This design was run with a modified .lib file in place of the original IHP SG13G2 PDK's. Gate delays, capacitances and power were changed (see the excerpt below), so these are not the results of the original IHP SG13G2. The PDK's .lef, .gds and wire RC files are unchanged.

File: src/rtl/jk_mode_register.sv
// WIDTH-bit falling-edge register bank: per-bit JK, modulo up/down count and
// saturating parallel load, with a terminal-count flag and a registered wrap pulse.

module jk_bit (
    input  logic q,
    input  logic j,
    input  logic k,
    output logic q_next
);
    always_comb begin
        unique case ({j, k})
            2'b00:   q_next = q;
            2'b10:   q_next = 1'b1;
            2'b01:   q_next = 1'b0;
            default: q_next = ~q;
        endcase
    end
endmodule

module jk_mode_register #(
    parameter int WIDTH     = 4,
    parameter int MODULO    = 16,
    parameter int RESET_VAL = 0
) (
    input  logic             CLK,
    input  logic             RESET_N,
    input  logic             EN,
    input  logic [1:0]       MODE,
    input  logic [WIDTH-1:0] J,
    input  logic [WIDTH-1:0] K,
    input  logic [WIDTH-1:0] D,
    output logic [WIDTH-1:0] Q,
    output logic             TC,
    output logic             OVF
);
    localparam logic [1:0] MODE_JK = 2'b00;
    localparam logic [1:0] MODE_UP = 2'b01;
    localparam logic [1:0] MODE_DN = 2'b10;
    localparam logic [1:0] MODE_LD = 2'b11;

    // One guard bit so MODULO = 2^WIDTH is representable without truncation.
    localparam logic [WIDTH:0]   MOD_W  = (WIDTH+1)'(MODULO);
    localparam logic [WIDTH:0]   MOD_M1 = (WIDTH+1)'(MODULO - 1);
    localparam logic [WIDTH-1:0] RST_Q  = WIDTH'(RESET_VAL);

    logic [WIDTH:0]   q_ext;
    logic [WIDTH:0]   d_ext;
    logic [WIDTH-1:0] jk_next;
    logic [WIDTH-1:0] q_next;
    logic             ovf_next;
    logic             up_wrap;
    logic             dn_wrap;

    assign q_ext = {1'b0, Q};
    assign d_ext = {1'b0, D};

    // Out-of-range values (only reachable through JK mode) wrap like the terminal value.
    assign up_wrap = (q_ext >= MOD_M1);
    assign dn_wrap = (q_ext == '0) || (q_ext >= MOD_W);

    for (genvar i = 0; i < WIDTH; i++) begin : g_bit
        jk_bit u_bit (
            .q      (Q[i]),
            .j      (J[i]),
            .k      (K[i]),
            .q_next (jk_next[i])
        );
    end

    always_comb begin
        q_next   = Q;
        ovf_next = 1'b0;
        case (MODE)
            MODE_JK: q_next = jk_next;
            MODE_UP: begin
                if (up_wrap) begin
                    q_next   = '0;
                    ovf_next = 1'b1;
                end else begin
                    q_next = WIDTH'(q_ext + 1'b1);
                end
            end
            MODE_DN: begin
                if (dn_wrap) begin
                    q_next   = MOD_M1[WIDTH-1:0];
                    ovf_next = 1'b1;
                end else begin
                    q_next = WIDTH'(q_ext - 1'b1);
                end
            end
            MODE_LD: q_next = (d_ext >= MOD_W) ? MOD_M1[WIDTH-1:0] : D;
            default: q_next = Q;
        endcase
    end

    // Ignores EN on purpose: it predicts OVF for the next enabled edge.
    assign TC = ((MODE == MODE_UP) && up_wrap) || ((MODE == MODE_DN) && dn_wrap);

    always_ff @(negedge CLK or negedge RESET_N) begin
        if (!RESET_N) begin
            Q   <= RST_Q;
            OVF <= 1'b0;
        end else if (EN) begin
            Q   <= q_next;
            OVF <= ovf_next;
        end else begin
            OVF <= 1'b0;
        end
    end
endmodule
File: config.mk
export PLATFORM = ihp-sg13g2
export DESIGN_NAME = jk_mode_register
export DESIGN_NICKNAME = d
export VERILOG_FILES = /design/src/rtl/jk_mode_register.sv
export SDC_FILE = /design/constraint.sdc
export NUM_CORES = 1
export LEC_CHECK = 0
export BUFFER_PORTS_ARGS = -buffer_cell sg13g2_buf_1
export CAP_MARGIN = 20
export CORE_AREA = 18 18 81 84
export DETAILED_ROUTE_END_ITERATION = 12
export DIE_AREA = 0 0 99 102
export GPL_TIMING_DRIVEN = 0
export LIB_FILES = /design/modified/sg13g2_stdcell_typ_1p20V_25C.lib
export PLACE_DENSITY = 0.46
export SYNTH_ARGS = -nofsm -noshare
export SYNTH_HDL_FRONTEND = slang
export SYNTH_SLANG_ARGS = --single-unit
File: constraint.sdc
create_clock -name CLK -period 0.8 [get_ports CLK]
set_input_delay 0.08 -clock CLK [delete_from_list [all_inputs] [get_ports CLK]]
set_output_delay 0.08 -clock CLK [all_outputs]
set_load 0.02 [all_outputs]
File: ihp-sg13g2_excerpts/config.mk
# Excerpt of ihp-sg13g2/config.mk
# The design's config.mk overrides what is set with ?=.
export DONT_USE_CELLS += \
sg13g2_lgcp_1 \
sg13g2_sighold \
sg13g2_slgcp_1 \
sg13g2_dfrbp_2
export IO_PLACER_V ?= Metal2
export IO_PLACER_H ?= Metal3
export CORE_MARGIN ?= 17.5
export PLACE_DENSITY ?= 0.65
export MIN_ROUTING_LAYER    ?= Metal2
export MAX_ROUTING_LAYER    ?= Metal5
File: ihp-sg13g2_excerpts/tech.lef
# Excerpt of ihp-sg13g2/lef/sg13g2_tech.lef
LAYER Metal2
  TYPE ROUTING ;
  DIRECTION VERTICAL ;
  PITCH 0.48 ;
  WIDTH 0.20 ;
END Metal2
LAYER Metal3
  TYPE ROUTING ;
  DIRECTION HORIZONTAL ;
  PITCH 0.42 ;
  WIDTH 0.20 ;
END Metal3
LAYER Metal4
  TYPE ROUTING ;
  DIRECTION VERTICAL ;
  PITCH 0.48 ;
  WIDTH 0.20 ;
END Metal4
LAYER Metal5
  TYPE ROUTING ;
  DIRECTION HORIZONTAL ;
  PITCH 0.42 ;
  WIDTH 0.20 ;
END Metal5
# Excerpt of ihp-sg13g2/lef/sg13g2_stdcell.lef
SITE CoreSite
  CLASS CORE ;
  SIZE 0.48 BY 3.78 ;
END CoreSite
File: ihp-sg13g2_excerpts/setRC.tcl
# Excerpt of ihp-sg13g2/setRC.tcl
# Resistance in kohm and capacitance in pF, per um of wire. Final timing uses extracted values instead.
set_layer_rc -layer Metal2 -resistance 2.53519E-03 -capacitance 1.69121E-04
set_layer_rc -layer Metal3 -resistance 1.54329E-03 -capacitance 1.82832E-04
set_layer_rc -layer Metal4 -resistance 6.31424E-04 -capacitance 1.66454E-04
set_layer_rc -layer Metal5 -resistance 6.84051E-04 -capacitance 8.57431E-05
set_wire_rc -signal -resistance 2.07259E-03 -capacitance 1.73072E-04
set_wire_rc -clock -resistance 2.48603E-03 -capacitance 1.44812E-04
File: ihp-sg13g2_excerpts/modified/cells.lib
/* modified .lib: these are not the original PDK's values */
/* Excerpt of the modified library that the flow read. Cells: for some kinds of gate, the type with
   the most total area after synthesis of the first run. The tables are samples, cut to their first
   index points. Everything else is left out. */
/* /design/modified/sg13g2_stdcell_typ_1p20V_25C.lib (modified) */
library (sg13g2_stdcell_typ_1p20V_25C) {
  delay_model : table_lookup;
  capacitive_load_unit (1,pf);
  leakage_power_unit : "1pW";
  time_unit : "1ns";
  voltage_unit : "1V";
  input_threshold_pct_fall : 50;
  input_threshold_pct_rise : 50;
  nom_voltage : 1.2;
  output_threshold_pct_fall : 50;
  output_threshold_pct_rise : 50;
  slew_lower_threshold_pct_fall : 20;
  slew_lower_threshold_pct_rise : 20;
  slew_upper_threshold_pct_fall : 80;
  slew_upper_threshold_pct_rise : 80;
  power_lut_template (POWER_7x7ds1) {
    variable_1 : input_transition_time;
    variable_2 : total_output_net_capacitance;
  }
  lu_table_template (TIMING_DELAY_7x7ds1) {
    variable_1 : input_net_transition;
    variable_2 : total_output_net_capacitance;
  }
  power_lut_template (passive_POWER_7x1ds1) {
    variable_1 : input_transition_time;
  }
  cell (sg13g2_a221oi_1) {
    area : 14.5152;
    cell_leakage_power : 121.549;
    pin (Y) {
      direction : "output";
      function : "!((A1*A2)+(B1*B2)+C1)";
      timing () {
        related_pin : "A1";
        timing_sense : negative_unate;
        timing_type : combinational;
        cell_rise (TIMING_DELAY_7x7ds1) {
          index_1 ("0.0186, 0.0966, 0.174");
          index_2 ("0.001, 0.0234, 0.039");
          values ( \
            "0.0790246, 0.227439, 0.329242", \
            "0.100001, 0.249972, 0.352028", \
            "0.11456, 0.266957, 0.36923" \
          );
        }
      }
      internal_power () {
        related_pin : "C1";
        rise_power (POWER_7x7ds1) {
          index_1 ("0.0186, 0.0966");
          index_2 ("0.001, 0.0234");
          values ( \
            "0.00269379, 0.00291965", \
            "0.00259022, 0.0027469" \
          );
        }
      }
    }
    pin (A1) {
      direction : "input";
      capacitance : 0.00302588;
    }
    pin (A2) {
      direction : "input";
      capacitance : 0.00306252;
    }
    pin (B1) {
      direction : "input";
      capacitance : 0.00298302;
    }
    pin (B2) {
      direction : "input";
      capacitance : 0.003081;
    }
    pin (C1) {
      direction : "input";
      capacitance : 0.00291302;
    }
  }
  cell (sg13g2_and2_1) {
    area : 9.072;
    cell_leakage_power : 56.4201;
    pin (X) {
      direction : "output";
      function : "(A*B)";
      timing () {
        related_pin : "A";
        timing_sense : positive_unate;
        timing_type : combinational;
        cell_rise (TIMING_DELAY_7x7ds1) {
          index_1 ("0.0186, 0.0966");
          index_2 ("0.001, 0.0234");
          values ( \
            "0.0609937, 0.124275", \
            "0.0906082, 0.154785" \
          );
        }
      }
    }
    pin (A) {
      direction : "input";
      capacitance : 0.00241543;
    }
    pin (B) {
      direction : "input";
      capacitance : 0.00240931;
    }
  }
  cell (sg13g2_buf_16) {
    area : 45.36;
    cell_leakage_power : 775.818;
    pin (X) {
      direction : "output";
      function : "A";
      timing () {
        related_pin : "A";
        timing_sense : positive_unate;
        timing_type : combinational;
        cell_rise (TIMING_DELAY_7x7ds1) {
          index_1 ("0.0186, 0.0966");
          index_2 ("0.001, 0.3744, 0.624");
          values ( \
            "0.0464548, 0.107852, 0.144422", \
            "0.0776963, 0.140084, 0.176578" \
          );
        }
      }
      internal_power () {
        related_pin : "A";
        rise_power (POWER_7x7ds1) {
          index_1 ("0.0186, 0.0966, 0.174");
          index_2 ("0.001, 0.3744");
          values ( \
            "0.0805722, 0.0896635", \
            "0.0793053, 0.0856154", \
            "0.0805959, 0.0842325" \
          );
        }
      }
    }
    pin (A) {
      direction : "input";
      capacitance : 0.0180729;
    }
  }
  cell (sg13g2_dfrbpq_1) {
    area : 48.9888;
    cell_leakage_power : 306.31;
    pin (Q) {
      direction : "output";
      function : "IQ";
      timing () {
        related_pin : "CLK";
        timing_sense : non_unate;
        timing_type : rising_edge;
        cell_rise (TIMING_DELAY_7x7ds1) {
          index_1 ("0.0186, 0.0966, 0.174");
          index_2 ("0.001, 0.0234");
          values ( \
            "0.159438, 0.225987", \
            "0.197761, 0.264896", \
            "0.223943, 0.290955" \
          );
        }
      }
    }
    pin (CLK) {
      direction : "input";
      capacitance : 0.00357289;
      internal_power () {
        rise_power (passive_POWER_7x1ds1) {
          index_1 ("0.0186, 0.0966");
          values ( \
            "0.0130352, 0.0125794" \
          );
        }
      }
    }
    pin (D) {
      direction : "input";
      capacitance : 0.00183131;
    }
    pin (RESET_B) {
      direction : "input";
      capacitance : 0.00656179;
    }
    ff (IQ,IQN) {
      clear : "RESET_B'";
      clocked_on : "CLK";
      next_state : "D";
    }
  }
  cell (sg13g2_inv_1) {
    area : 5.4432;
    cell_leakage_power : 24.5712;
    pin (Y) {
      direction : "output";
      function : "!(A)";
      timing () {
        related_pin : "A";
        timing_sense : negative_unate;
        timing_type : combinational;
        cell_rise (TIMING_DELAY_7x7ds1) {
          index_1 ("0.0186, 0.0966, 0.174");
          index_2 ("0.001, 0.0234, 0.039");
          values ( \
            "0.0156292, 0.0645216, 0.0973841", \
            "0.0302734, 0.096808, 0.13098", \
            "0.0375891, 0.122383, 0.16054" \
          );
        }
      }
    }
    pin (A) {
      direction : "input";
      capacitance : 0.00392841;
    }
  }
  cell (sg13g2_nand2_1) {
    area : 7.2576;
    cell_leakage_power : 44.6851;
    pin (Y) {
      direction : "output";
      function : "!(A*B)";
      timing () {
        related_pin : "A";
        timing_sense : negative_unate;
        timing_type : combinational;
        cell_rise (TIMING_DELAY_7x7ds1) {
          index_1 ("0.0186, 0.0966, 0.174");
          index_2 ("0.001, 0.0234, 0.039");
          values ( \
            "0.0156754, 0.0599336, 0.0897662", \
            "0.0301569, 0.089364, 0.120261", \
            "0.0373837, 0.112683, 0.147269" \
          );
        }
      }
    }
    pin (A) {
      direction : "input";
      capacitance : 0.00380943;
    }
    pin (B) {
      direction : "input";
      capacitance : 0.00393112;
    }
  }
  cell (sg13g2_nor2b_2) {
    area : 12.7008;
    cell_leakage_power : 127.038;
    pin (Y) {
      direction : "output";
      function : "!(A+!B_N)";
      timing () {
        related_pin : "A";
        timing_sense : negative_unate;
        timing_type : combinational;
        cell_rise (TIMING_DELAY_7x7ds1) {
          index_1 ("0.0186, 0.0966");
          index_2 ("0.001, 0.0468, 0.078");
          values ( \
            "0.0245775, 0.133534, 0.205674", \
            "0.0410442, 0.161794, 0.234046" \
          );
        }
      }
    }
    pin (A) {
      direction : "input";
      capacitance : 0.00725971;
    }
    pin (B_N) {
      direction : "input";
      capacitance : 0.003431;
    }
  }
  cell (sg13g2_o21ai_1) {
    area : 9.072;
    cell_leakage_power : 48.1232;
    pin (Y) {
      direction : "output";
      function : "!((A1+A2)*B1)";
      timing () {
        related_pin : "A1";
        timing_sense : negative_unate;
        timing_type : combinational;
        cell_rise (TIMING_DELAY_7x7ds1) {
          index_1 ("0.0186, 0.0966, 0.174");
          index_2 ("0.001, 0.0234, 0.039");
          values ( \
            "0.0782046, 0.261644, 0.387251", \
            "0.111558, 0.299557, 0.425496", \
            "0.133244, 0.332005, 0.458405" \
          );
        }
      }
    }
    pin (A1) {
      direction : "input";
      capacitance : 0.0043493;
    }
    pin (A2) {
      direction : "input";
      capacitance : 0.00430937;
    }
    pin (B1) {
      direction : "input";
      capacitance : 0.00414042;
    }
  }
  cell (sg13g2_or4_1) {
    area : 14.5152;
    cell_leakage_power : 50.8847;
    pin (X) {
      direction : "output";
      function : "(A+B+C+D)";
      timing () {
        related_pin : "A";
        timing_sense : positive_unate;
        timing_type : combinational;
        cell_rise (TIMING_DELAY_7x7ds1) {
          index_1 ("0.0186, 0.0966, 0.174");
          index_2 ("0.001, 0.0234");
          values ( \
            "0.0709275, 0.144051", \
            "0.116162, 0.189124", \
            "0.147419, 0.221678" \
          );
        }
      }
    }
    pin (A) {
      direction : "input";
      capacitance : 0.00235494;
    }
    pin (B) {
      direction : "input";
      capacitance : 0.00227241;
    }
    pin (C) {
      direction : "input";
      capacitance : 0.00224259;
    }
    pin (D) {
      direction : "input";
      capacitance : 0.00216788;
    }
  }
  cell (sg13g2_xnor2_1) {
    area : 14.5152;
    cell_leakage_power : 85.6975;
    pin (Y) {
      direction : "output";
      function : "!(A^B)";
      timing () {
        related_pin : "A";
        timing_sense : non_unate;
        timing_type : combinational;
        cell_rise (TIMING_DELAY_7x7ds1) {
          index_1 ("0.0186, 0.0966");
          index_2 ("0.001, 0.0234, 0.039");
          values ( \
            "0.0652753, 0.223698, 0.331616", \
            "0.0983254, 0.2623, 0.370655" \
          );
        }
      }
    }
    pin (A) {
      direction : "input";
      capacitance : 0.00708346;
    }
    pin (B) {
      direction : "input";
      capacitance : 0.00641127;
    }
  }
}
(results with the modified .lib)
## Yosys cells after proc, flatten, opt, wreduce, memory -nomap -nowiden

Cells that the tools add are included.

| cells by class | value |
|---|---|
| $add $sub $neg | 2 |
| order comparisons | 3 |
| equal/unequal tests | 15 |
| muxes and demuxes | 12 |
| bitwise operators | 4 |
| reductions and logical operators | 14 |

Operators by type and width:

| operator | number |
|---|---|
| 4-bit case mux with 4 select lines | 1 |
| 2-bit equality test (second input constant) | 6 |
| 4-bit two-way mux | 3 |
| 1-bit case mux with 3 select lines | 4 |
| 2-bit by 1-bit equality test with 1-bit output (second input constant) | 5 |
| 4-bit by 5-bit >= comparator with 1-bit output (second input constant) | 2 |
| 2-bit logical NOT | 5 |
| 2-bit inequality test (second input constant) | 4 |
| 2-bit AND reduction | 4 |
| 5-bit logical NOT | 1 |
| 4-bit by 1-bit adder with 4-bit output (second input constant) | 1 |
| 4-bit >= comparator (second input constant) | 1 |
| 1-bit inverter | 4 |
| 4-bit by 1-bit subtractor with 4-bit output (second input constant) | 1 |
| 1-bit two-way mux | 3 |
| 1-bit logical AND | 2 |
| 1-bit logical OR | 2 |
| 1-bit case mux with 2 select lines | 1 |

| word-level totals | value |
|---|---|
| flip-flop bits (word level) | 5 |
| bits of input ports | 17 |

## Depth between registers and ports, before layout

Gate-level depths: netlist of the first run.

| depth | value |
|---|---|
| depth after elaboration | 5 |
| gate-level depth with buffers | 5 |
| mapped depth without buffers | 4 |

## Hierarchy

From an unflattened synthesis of the first run, not the netlist that was laid out.

| unflattened totals | value |
|---|---|
| cell total of the unflattened synthesis | 53 |
| area, all modules | 814.7 um2 |

Modules (own cells, without submodules):

| module | instances | cells an instance | area an instance (um2) | sequential area each (um2) |
|---|---|---|---|---|
| jk_mode_register | 1 | 45 | 720.3 | 244.9 |
| jk_bit | 4 | 2 | 23.6 | 0.0 |

## The excerpt's cells in the synthesized netlist of the first run

Instances and area:

| cell type | number | area of all instances (um2) |
|---|---|---|
| dfrbpq_1 | 5 | 244.9 |
| buf_16 | 2 | 90.7 |
| a221oi_1 | 6 | 87.1 |
| o21ai_1 | 9 | 81.6 |
| inv_1 | 8 | 43.5 |
| and2_1 | 4 | 36.3 |
| nand2_1 | 5 | 36.3 |
| nor2b_2 | 2 | 25.4 |
| or4_1 | 1 | 14.5 |
| xnor2_1 | 1 | 14.5 |
| other types (17) | 28 | 292.0 |
| total | 71 | 967.0 |

(results with the modified .lib)
==> reports/metrics.yaml, run 1 <==
power_and_ir_drop:
  vdd_drop_max_uv: 6922
  powerDensity_nw_per_um2: 914.4
  p_leak_nw: 83.04
placed_design:
  pre_cts_ws_ns: -0.5529
  gp_congestion: 0.4952
  dp_cells: 96
  io_buffers: 21
  dp_hpwl_um: 1785
  place_area_um2: 1181
timing:
  maxSlewHeadroom_pct: 94.47
  rsz0062_at_grt: "true"
  drv_fanout: 0
  hold_ws_ns: 0.3985
  worstMarginPinSlew_ns: 0.1386
  final.setup.tns_ns: -2.094
  layout_setup_ws_ns: -0.4976
  hold_viol: 0
  setup_viol_count_final: 11
  clock_skew_ns: 0.006000
  drv_slew: 0
global_route:
  grt_max_degree: 9
  antenna_found_initial: 0
  grt_pass1_vias: 661
  grt_pass1_wl_um: 4190
  track_usage_pct: 3.723
  overflow: 0
critical_path:
  endpoint_kind: "primary output"
  required_ns: 0.72
  critPathMaxFanout: 3
  critPathKind: "reg2out"
  start_kind: "register"
  cp_data_arrival_time_ns: 1.22
status:
  violations: "negative setup slack"
  outcome: "complete, but fails checks"
cts:
  clkSinkCount: 5
  cts.clk_slew.worst_paths_ns: 0.02
  clk_latency_ns: 0.15
  cts_tree: "built"
  root_buffer: "buf_2"
  cts_made_buffers: 3
  ctsHtreeMaxLevel: 1
  clockBufferDepth: 2
die:
  die_width_um: 99
  initial_core_util_pct: 24.12
  rows: 17
  nWellTaps: 0
  pin_count: 23
  die-area_um2: 10100
  die_y_um: 102
  core_um2: 4010
logic_synthesis:
  synth-main-ff-cell: "dfrbpq_1"
  yosys-top-cells-count: "9 x o21ai_1, 8 x inv_1, 6 x a221oi_1, 5 x dfrbpq_1, 5 x nand2_1"
  synth_mux_area_share_pct: 0
  synth_comb_area_leader: "simple AND/OR/NAND/NOR gates"
  netlist_area_um2: 967.1
  yosysSeqAreaShare_pct: 25.33
  ys_ff_latch: 5
  ys.warnings.count: 1
  ys_types: 27
  synth_simple_gate_area_share_pct: 27.02
  synth_area_leaders: "dfrbpq_1 25%, buf_16 9.4%, a221oi_1 9.0%"
  synthCells: 71
  yosys.area_share.xor_xnor_pct: 3.002
  yosysMostFrequentCell: "o21ai_1"
  syn_nets: 88
  avgSynthCellArea_um2: 13.62
  netlist.area_leader.share_pct: 25.33
  synth_compound_gate_area_share_pct: 25.32
  synth.largest_area_cell: "dfrbpq_1"
layout:
  num_antenna_cells: 0
  nets: 139
  fin_area_um2: 1707
  fillers: 263
  area_growth_pct: 76.55
  drive_gt1_share_pct: 32.23
  fin_cells: 121
route:
  drc: 0
  antenna_left: 0
  routed-via-count: 653
  firstDrtPassIters: 4
  routedWlPerCell_um: 20.90
  drt_iter0_markers: 70
  viasPerCell: 5.397
  wl_um: 2529
run:
  max_cap_viol_count: 0
hold_path:
  hold_path_class: "reg2reg"
-- cell type report --
cell class | instances | area, um^2 | share of cell area (%)
Clock buffer | 3 | 27.22 | 1.594
Timing Repair Buffer | 43 | 627.8 | 36.77
Inverter | 7 | 38.10 | 2.232
Multi-Input combinational cell | 51 | 551.6 | 32.31
Sequential cell | 5 | 252.2 | 14.77
Buffer | 6 | 177.8 | 10.41
Clock inverter | 6 | 32.66 | 1.913
-- logic make-up (layout without fill, tap and decap cells) --
logic type / after synthesis / after routing
flops: 5 / 5
xor+xnor: 2 / 2
buf+inv: 15 / 65
compound gates: 22 / 22
simple gates: 27 / 27
-- repair_timing --
item                                    in CTS  in global routing
pin swaps                                    9                  3
endpoints found under the setup margin      11                 11
hold buffers                                 0                  0
cloned                                       0                  0
setup buffers                               15                  3
gates resized for setup                     38                  5
-- path summary, 6_finish.rpt --
check	from	end	slack, ns	cells after the start
setup / recovery	Q[0]	TC	-0.50	6
hold / removal	Q[3]	Q[3]	0.40	3
setup reg to reg	Q[0]	Q[2]	-0.13	7
hold reg to reg	Q[3]	Q[3]	0.40	3
max in group asynchronous	RESET_N	Q[3]	0.18	1
min in group asynchronous	RESET_N	Q[2]	0.59	1
-- sequential cells by signal, indices dropped and copies added, names as in the netlist --
| signal | flops |
|---|---|
| OVF | 1 |
| Q | 4 |
-- cells in the final DEF (no fill, tap or decap), types with 3 or more instances in the layout --
cell      count
nand2_1       4
and2_1        3
nand2b_1      4
o21ai_1       9
buf_2        11
a22oi_1       3
buf_16        8
a221oi_1      6
inv_1        13
buf_1        25
buf_8         8
dfrbpq_2      4
-- metal layers --
metal | track usage, % | wire length (um) | vias up
Metal5 | 0 | 0 | -
Metal2 | 10.01 | 1411 | 274
Metal1 | - | - | 355
Metal4 | 0 | 129 | 0
Metal3 | 5.351 | 988 | 24
-- worst max-delay path, stage by stage (launching register included) --
cell and delay (ns):
dfrbpq_2 0.21, buf_16 0.07, buf_16 0.05, and2_1 0.08, nand4_1 0.07, o21ai_1 0.08, buf_2 0.11
-- per-stage QoR --
| stage | total power [mW] | utilization [%] |
|---|---|---|
| after floorplan | 0.8898 | - |
| after global placement | 0.9985 | 28.73 |
| after detailed placement | 1.011 | 29.46 |
| after CTS | 1.519 | 40.95 |
| after global routing | 1.651 | 42.58 |
| final | 1.561 | 42.58 |
-- power breakdown --
group,internal (mW),switching (mW)
sequential,0.495,0.0301
clock,0.0995,0.117
combinational,0.517,0.302
total,1.11,0.449
No activity file was read; power rests on OpenSTA's default activity.
==> run 2, diff against run 1 <==
--- a/config.mk
+++ b/config.mk
@@ -12,7 +12,7 @@
 export DIE_AREA = 0 0 99 102
 export GPL_TIMING_DRIVEN = 0
 export LIB_FILES = /design/modified/sg13g2_stdcell_typ_1p20V_25C.lib
-export PLACE_DENSITY = 0.46
+export PLACE_DENSITY = 0.48
 export SYNTH_ARGS = -nofsm -noshare
 export SYNTH_HDL_FRONTEND = slang
 export SYNTH_SLANG_ARGS = --single-unit
==> constraint.sdc (replaced) <==
create_clock -name CLK -period 1.16 [get_ports CLK]
set_input_delay 0.116 -clock CLK [delete_from_list [all_inputs] [get_ports CLK]]
set_output_delay 0.116 -clock CLK [all_outputs]
set_load 0.02 [all_outputs]
(results with the modified .lib)
==> reports/metrics.yaml, run 2 (same netlist as run 1, synthesis figures left out) <==
layout:
  num_antenna_cells: 0
  largestRegisters: "Q (4), OVF (1)"
  finish.utilization_pct: 39.68
  fillers: 277
  drive_gt1_share_pct: 28.81
  nets: 136
  seq_area_um2: 252.2
  largest_register_ff_count: 4
  final_cell_mix: "25 x buf_1, 13 x inv_1, 11 x buf_2"
  multiInputGateArea_um2: 549.8
  area_growth_pct: 64.54
  layout_commonest_cell: "buf_1"
  fin_area_um2: 1591
  top_register: "Q"
global_route:
  overflow: 0
  grt_max_degree: 9
  antenna_found_initial: 0
  grt_pass1_wl_um: 3816
  track_usage_pct: 3.296
  grt_pass1_vias: 657
timing:
  clock_skew_ns: 0.001519
  layout_setup_ws_ns: -0.3548
  setup_viol_count_final: 7
  drv_fanout: 0
  rsz0062_at_grt: "true"
  maxSlewHeadroom_pct: 94.33
  hold_viol: 0
  drv_slew: 0
  worstMarginPinSlew_ns: 0.1423
cts:
  cts_tree: "built"
  clkSinkCount: 5
  root_buffer: "buf_2"
  cts_made_buffers: 3
  clockBufferDepth: 2
  cts.clk_slew.worst_paths_ns: 0.02
  clk_latency_ns: 0.15
  hold_buffers: 0
  ctsHtreeMaxLevel: 1
status:
  violations: "negative setup slack"
  outcome: "complete, but fails checks"
critical_path:
  endpoint_kind: "primary output"
  critPathMaxFanout: 3
  required_ns: 1.04
  critPathKind: "reg2out"
  start_kind: "register"
  cp_data_arrival_time_ns: 1.40
placed_design:
  gp_congestion: 0.4739
  dp_hpwl_um: 1793
  io_buffers: 21
  place_area_um2: 1174
  pre_cts_ws_ns: -0.3844
die:
  die_width_um: 99
  rows: 17
  die_y_um: 102
  core_um2: 4010
  pin_count: 23
  initial_core_util_pct: 24.12
  nWellTaps: 0
  die-area_um2: 10100
power_and_ir_drop:
  powerDensity_nw_per_um2: 627.8
  p_leak_nw: 84.08
  vdd_drop_max_uv: 2619
run:
  max_cap_viol_count: 0
route:
  wl_um: 2278
  firstDrtPassIters: 4
  drc: 0
  antenna_left: 0
  viasPerCell: 5.263
  drt_iter0_markers: 36
  routedWlPerCell_um: 19.31
  routed-via-count: 621
hold_path:
  hold_path_class: "reg2reg"
[run 2: cell type report]
type / instances / share of cell area [%]
plain buffers: 5 / 10.60
clock buffers: 3 / 1.710
inverters: 7 / 2.395
multi-input cells: 51 / 34.55
repair buffers: 41 / 32.84
clock inverters: 6 / 2.052
flip-flops and latches: 5 / 15.85
[run 2: per-layer routing]
layer / global-route usage, % / wire (um) / vias up / share of wire (%)
Metal5: 0 / 0 / - / 0
Metal4: 0 / 44 / 0 / 1.9
Metal3: 4.868 / 972 / 17 / 43
Metal2: 8.698 / 1262 / 260 / 55
Metal1: - / - / 344 / -
[run 2: through the flow]
stage	hold WS [ns]	cells	power [mW]	setup TNS (ns)
final	0.3760	118	0.9989	-0.4900
after CTS	0.3769	114	0.9240	-0.5277
after global placement	0.3625	92	0.6765	-1.132
after detailed placement	0.3594	96	0.6866	-2.046
after floorplan	0.3265	71	0.6030	-0.4052
after global routing	0.4043	118	1.061	-0.7477
[run 2: what timing repair did]
| action | CTS | global route |
|---|---|---|
| pin swaps | 9 | 11 |
| gates cloned | 0 | 0 |
| endpoints found under the hold margin | 0 | 0 |
| endpoints found under the setup margin | 10 | 10 |
| gates resized for setup | 27 | 13 |
| setup buffers | 11 | 6 |
[run 2: where the power goes]
part | internal [mW] | total, mW | switching (mW)
logic | 0.303 | 0.490 | 0.188
clock network | 0.0685 | 0.145 | 0.0766
registers | 0.342 | 0.363 | 0.0217
total | 0.713 | 0.999 | 0.286
[run 2: worst max-delay path: stages (launching register included)]
cell and delay (ns):
dfrbpq_2 0.21, buf_16 0.07, buf_16 0.05, and2_1 0.08, nand4_1 0.07, o21ai_1 0.08
buf_2 0.12
[run 2: worst paths after layout]
path                       startpoint    to  slack (ns)  cells after the start
min reg2reg                      Q[3]  Q[3]        0.38                      3
max reg2reg                      Q[0]  Q[2]        0.23                      7
max                              Q[0]    TC       -0.35                      6
min                              Q[3]  Q[3]        0.38                      3
max in group asynchronous     RESET_N  Q[3]        0.32                      1
min in group asynchronous     RESET_N  Q[2]        0.82                      1
==> run 3, diff against run 2 <==
--- a/config.mk
+++ b/config.mk
@@ -12,7 +12,8 @@
 export DIE_AREA = 0 0 99 102
 export GPL_TIMING_DRIVEN = 0
 export LIB_FILES = /design/modified/sg13g2_stdcell_typ_1p20V_25C.lib
-export PLACE_DENSITY = 0.48
+export PLACE_DENSITY = 0.51
 export SYNTH_ARGS = -nofsm -noshare
 export SYNTH_HDL_FRONTEND = slang
+export SYNTH_HIERARCHICAL = 1
 export SYNTH_SLANG_ARGS = --single-unit
(results with the modified .lib)
==> reports/metrics.yaml, run 3 <==
layout:
  area_growth_pct: 65.70
  final_cell_mix: "30 x buf_1, 14 x inv_1, 8 x buf_8"
  top_register: "Q"
  largestRegisters: "Q (4), OVF (1)"
  layout_commonest_cell: "buf_1"
  num_antenna_cells: 0
  nets: 119
  drive_gt1_share_pct: 26.73
  largest_register_ff_count: 4
  finish.utilization_pct: 33.67
cts:
  root_buffer: "buf_2"
  ctsHtreeMaxLevel: 1
  cts_tree: "built"
  cts.clk_slew.worst_paths_ns: 0.02
  clk_latency_ns: 0.15
  hold_buffers: 0
  clkSinkCount: 5
  cts_made_buffers: 3
  clockBufferDepth: 2
power_and_ir_drop:
  p_clk_share_pct: 16.0
  switching_share_pct: 28.55
  pwr-share-comb_pct: 44.0
  vdd_drop_max_uv: 1115
  intPower_uw: 668.6
  p_leak_nw: 90.05
  p_switching_uw: 267.1
  powerDensity_nw_per_um2: 693.2
  p_seq_share_pct: 39.9
critical_path:
  cpMostUsedCell: "buf_8"
  critPathKind: "reg2out"
  endpoint_kind: "primary output"
  critPathSlowestCell: "dfrbpq_2"
  start_kind: "register"
  critPathMaxStageDelay_ns: 0.19
  required_ns: 1.04
  critPathMaxFanout: 4
  cp_data_arrival_time_ns: 1.30
  crit_chain: "buf_8, nand3_1, nor3_2, a21o_1, buf_8"
route:
  drt_iter0_markers: 49
  antenna_left: 0
  routedWlPerCell_um: 19.22
  wl_um: 1941
  metal3_length_um: 721
  wl_metal2_um: 1194
  viasPerCell: 4.752
  wl_metal4_um: 25
  routed-via-count: 480
  firstDrtPassIters: 4
  drc: 0
logic_synthesis:
  ys_ff_latch: 5
  yosys-top-cells-count: "9 x inv_1, 5 x dfrbpq_1, 4 x mux2_1, 4 x o21ai_1"
  synth-main-ff-cell: "dfrbpq_1"
  yosysSeqAreaShare_pct: 30.07
  synth.largest_area_cell: "dfrbpq_1"
  synth_area_leaders: "dfrbpq_1 30%, mux4_1 9.4%, mux2_1 8.9%"
  yosysMostFrequentCell: "inv_1"
  netlist_area_um2: 814.7
  ys_types: 20
  ys.warnings.count: 7
  netlist.area_leader.share_pct: 30.07
  syn_nets: 70
  avgSynthCellArea_um2: 15.37
  synthCells: 53
placed_design:
  gp_congestion: 0.4761
  dp_hpwl_um: 1457
  io_buffers: 20
  pre_cts_ws_ns: -0.2555
die:
  die_width_um: 99
  die_y_um: 102
  nWellTaps: 0
  initial_core_util_pct: 20.32
  pin_count: 23
  core_um2: 4010
  rows: 17
  die-area_um2: 10100
timing:
  hold_ws_ns: 0.3567
  hold_viol: 0
  drv_slew: 0
  worstMarginPinSlew_ns: 0.1376
  maxSlewHeadroom_pct: 94.51
  rsz0062_at_grt: "true"
  layout_setup_ws_ns: -0.2573
  drv_fanout: 0
  setup_viol_count_final: 5
  clock_skew_ns: 0.004607
global_route:
  track_usage_pct: 2.607
  grt_max_degree: 9
  overflow: 0
  grt_pass1_vias: 459
  grt_pass1_wl_um: 2808
  antenna_found_initial: 0
run:
  max_cap_viol_count: 0
status:
  outcome: "complete, but fails checks"
  violations: "negative setup slack"
hold_path:
  hold_path_class: "reg2reg"
[run 3: cell types whose count changed in the layout (fill, tap and decap cells not counted), moves of 3 or more]
cell / change
buf_2: -6
buf_1: +5
buf_16: -5
o21ai_1: -5
a221oi_1: -4
mux2_1: +4
a22oi_1: -3
nand2b_1: -3
[run 3: area by class of cell]
type	instances	area, um^2
fillers	280	2660
clock inverters	6	32.66
inverters	8	43.55
multi-input cells	37	509.8
repair buffers	40	415.5
clock buffers	3	27.22
plain buffers	2	68.95
flip-flops and latches	5	252.2
[run 3: worst max-delay path: cells and delay by family (launching register included)]
| kind | cells | cell delay, ns |
|---|---|---|
| AOI/OAI and AO/OA | 1 | 0.09 |
| buffers and inverters | 2 | 0.13 |
| DFF | 1 | 0.19 |
| and+or+nand+nor | 2 | 0.16 |
[run 3: cell families (layout without fill, tap and decap cells)]
logic type,after synthesis,after routing,share of synthesized area (%)
compound gates,10,10,13.81
mux,8,8,23.16
xor+xnor,2,2,3.563
flops,5,5,30.07
simple gates,17,17,18.71
buf+inv,11,59,10.69
[run 3: layer usage]
layer	up-vias	share of wire [%]	global-route usage [%]
Metal5	-	0	0
Metal2	194	62	7.005
Metal3	5	37	3.753
Metal4	0	1.3	0
Metal1	281	-	-
[run 3: repair_timing]
action / CTS / global route
resized for setup: 11 / 11
hold endpoints to repair: 0 / 0
endpoints found under the setup margin: 4 / 6
pin swaps: 2 / 1
setup buffers: 8 / 11
[run 3: path summary, 6_finish.rpt]
path | endpoint | startpoint | slack [ns] | cells past startpoint
max | TC | Q[0] | -0.26 | 5
min | Q[3] | Q[3] | 0.36 | 2
max reg2reg | Q[0] | Q[0] | 0.19 | 7
min reg2reg | Q[3] | Q[3] | 0.36 | 2
max in group asynchronous | Q[2] | RESET_N | 0.33 | 1
min in group asynchronous | Q[0] | RESET_N | 0.80 | 1
[run 3: power groups by stage]
stage / Clock, mW / Sequential [mW] / Combinational (mW)
5_1_grt: 0.174 / 0.378 / 0.443
3_3_place_gp: 0.0264 / 0.396 / 0.214
3_5_place_dp: 0.0264 / 0.385 / 0.229
4_1_cts: 0.151 / 0.374 / 0.312
6_report: 0.150 / 0.374 / 0.412
2_1_floorplan: 0.0264 / 0.406 / 0.141
[run 3: metrics by stage]
stage | cell area (um^2) | cells | power (mW) | setup TNS (ns)
finish | 1350 | 101 | 0.9358 | -0.4636
global route | 1350 | 101 | 0.9948 | -0.6567
CTS | 1181 | 90 | 0.8368 | -0.5073
detailed placement | 1012 | 74 | 0.6405 | -0.7566
global placement | 1005 | 73 | 0.6356 | -0.6357
floorplan | 860.0 | 53 | 0.5737 | -0.3294
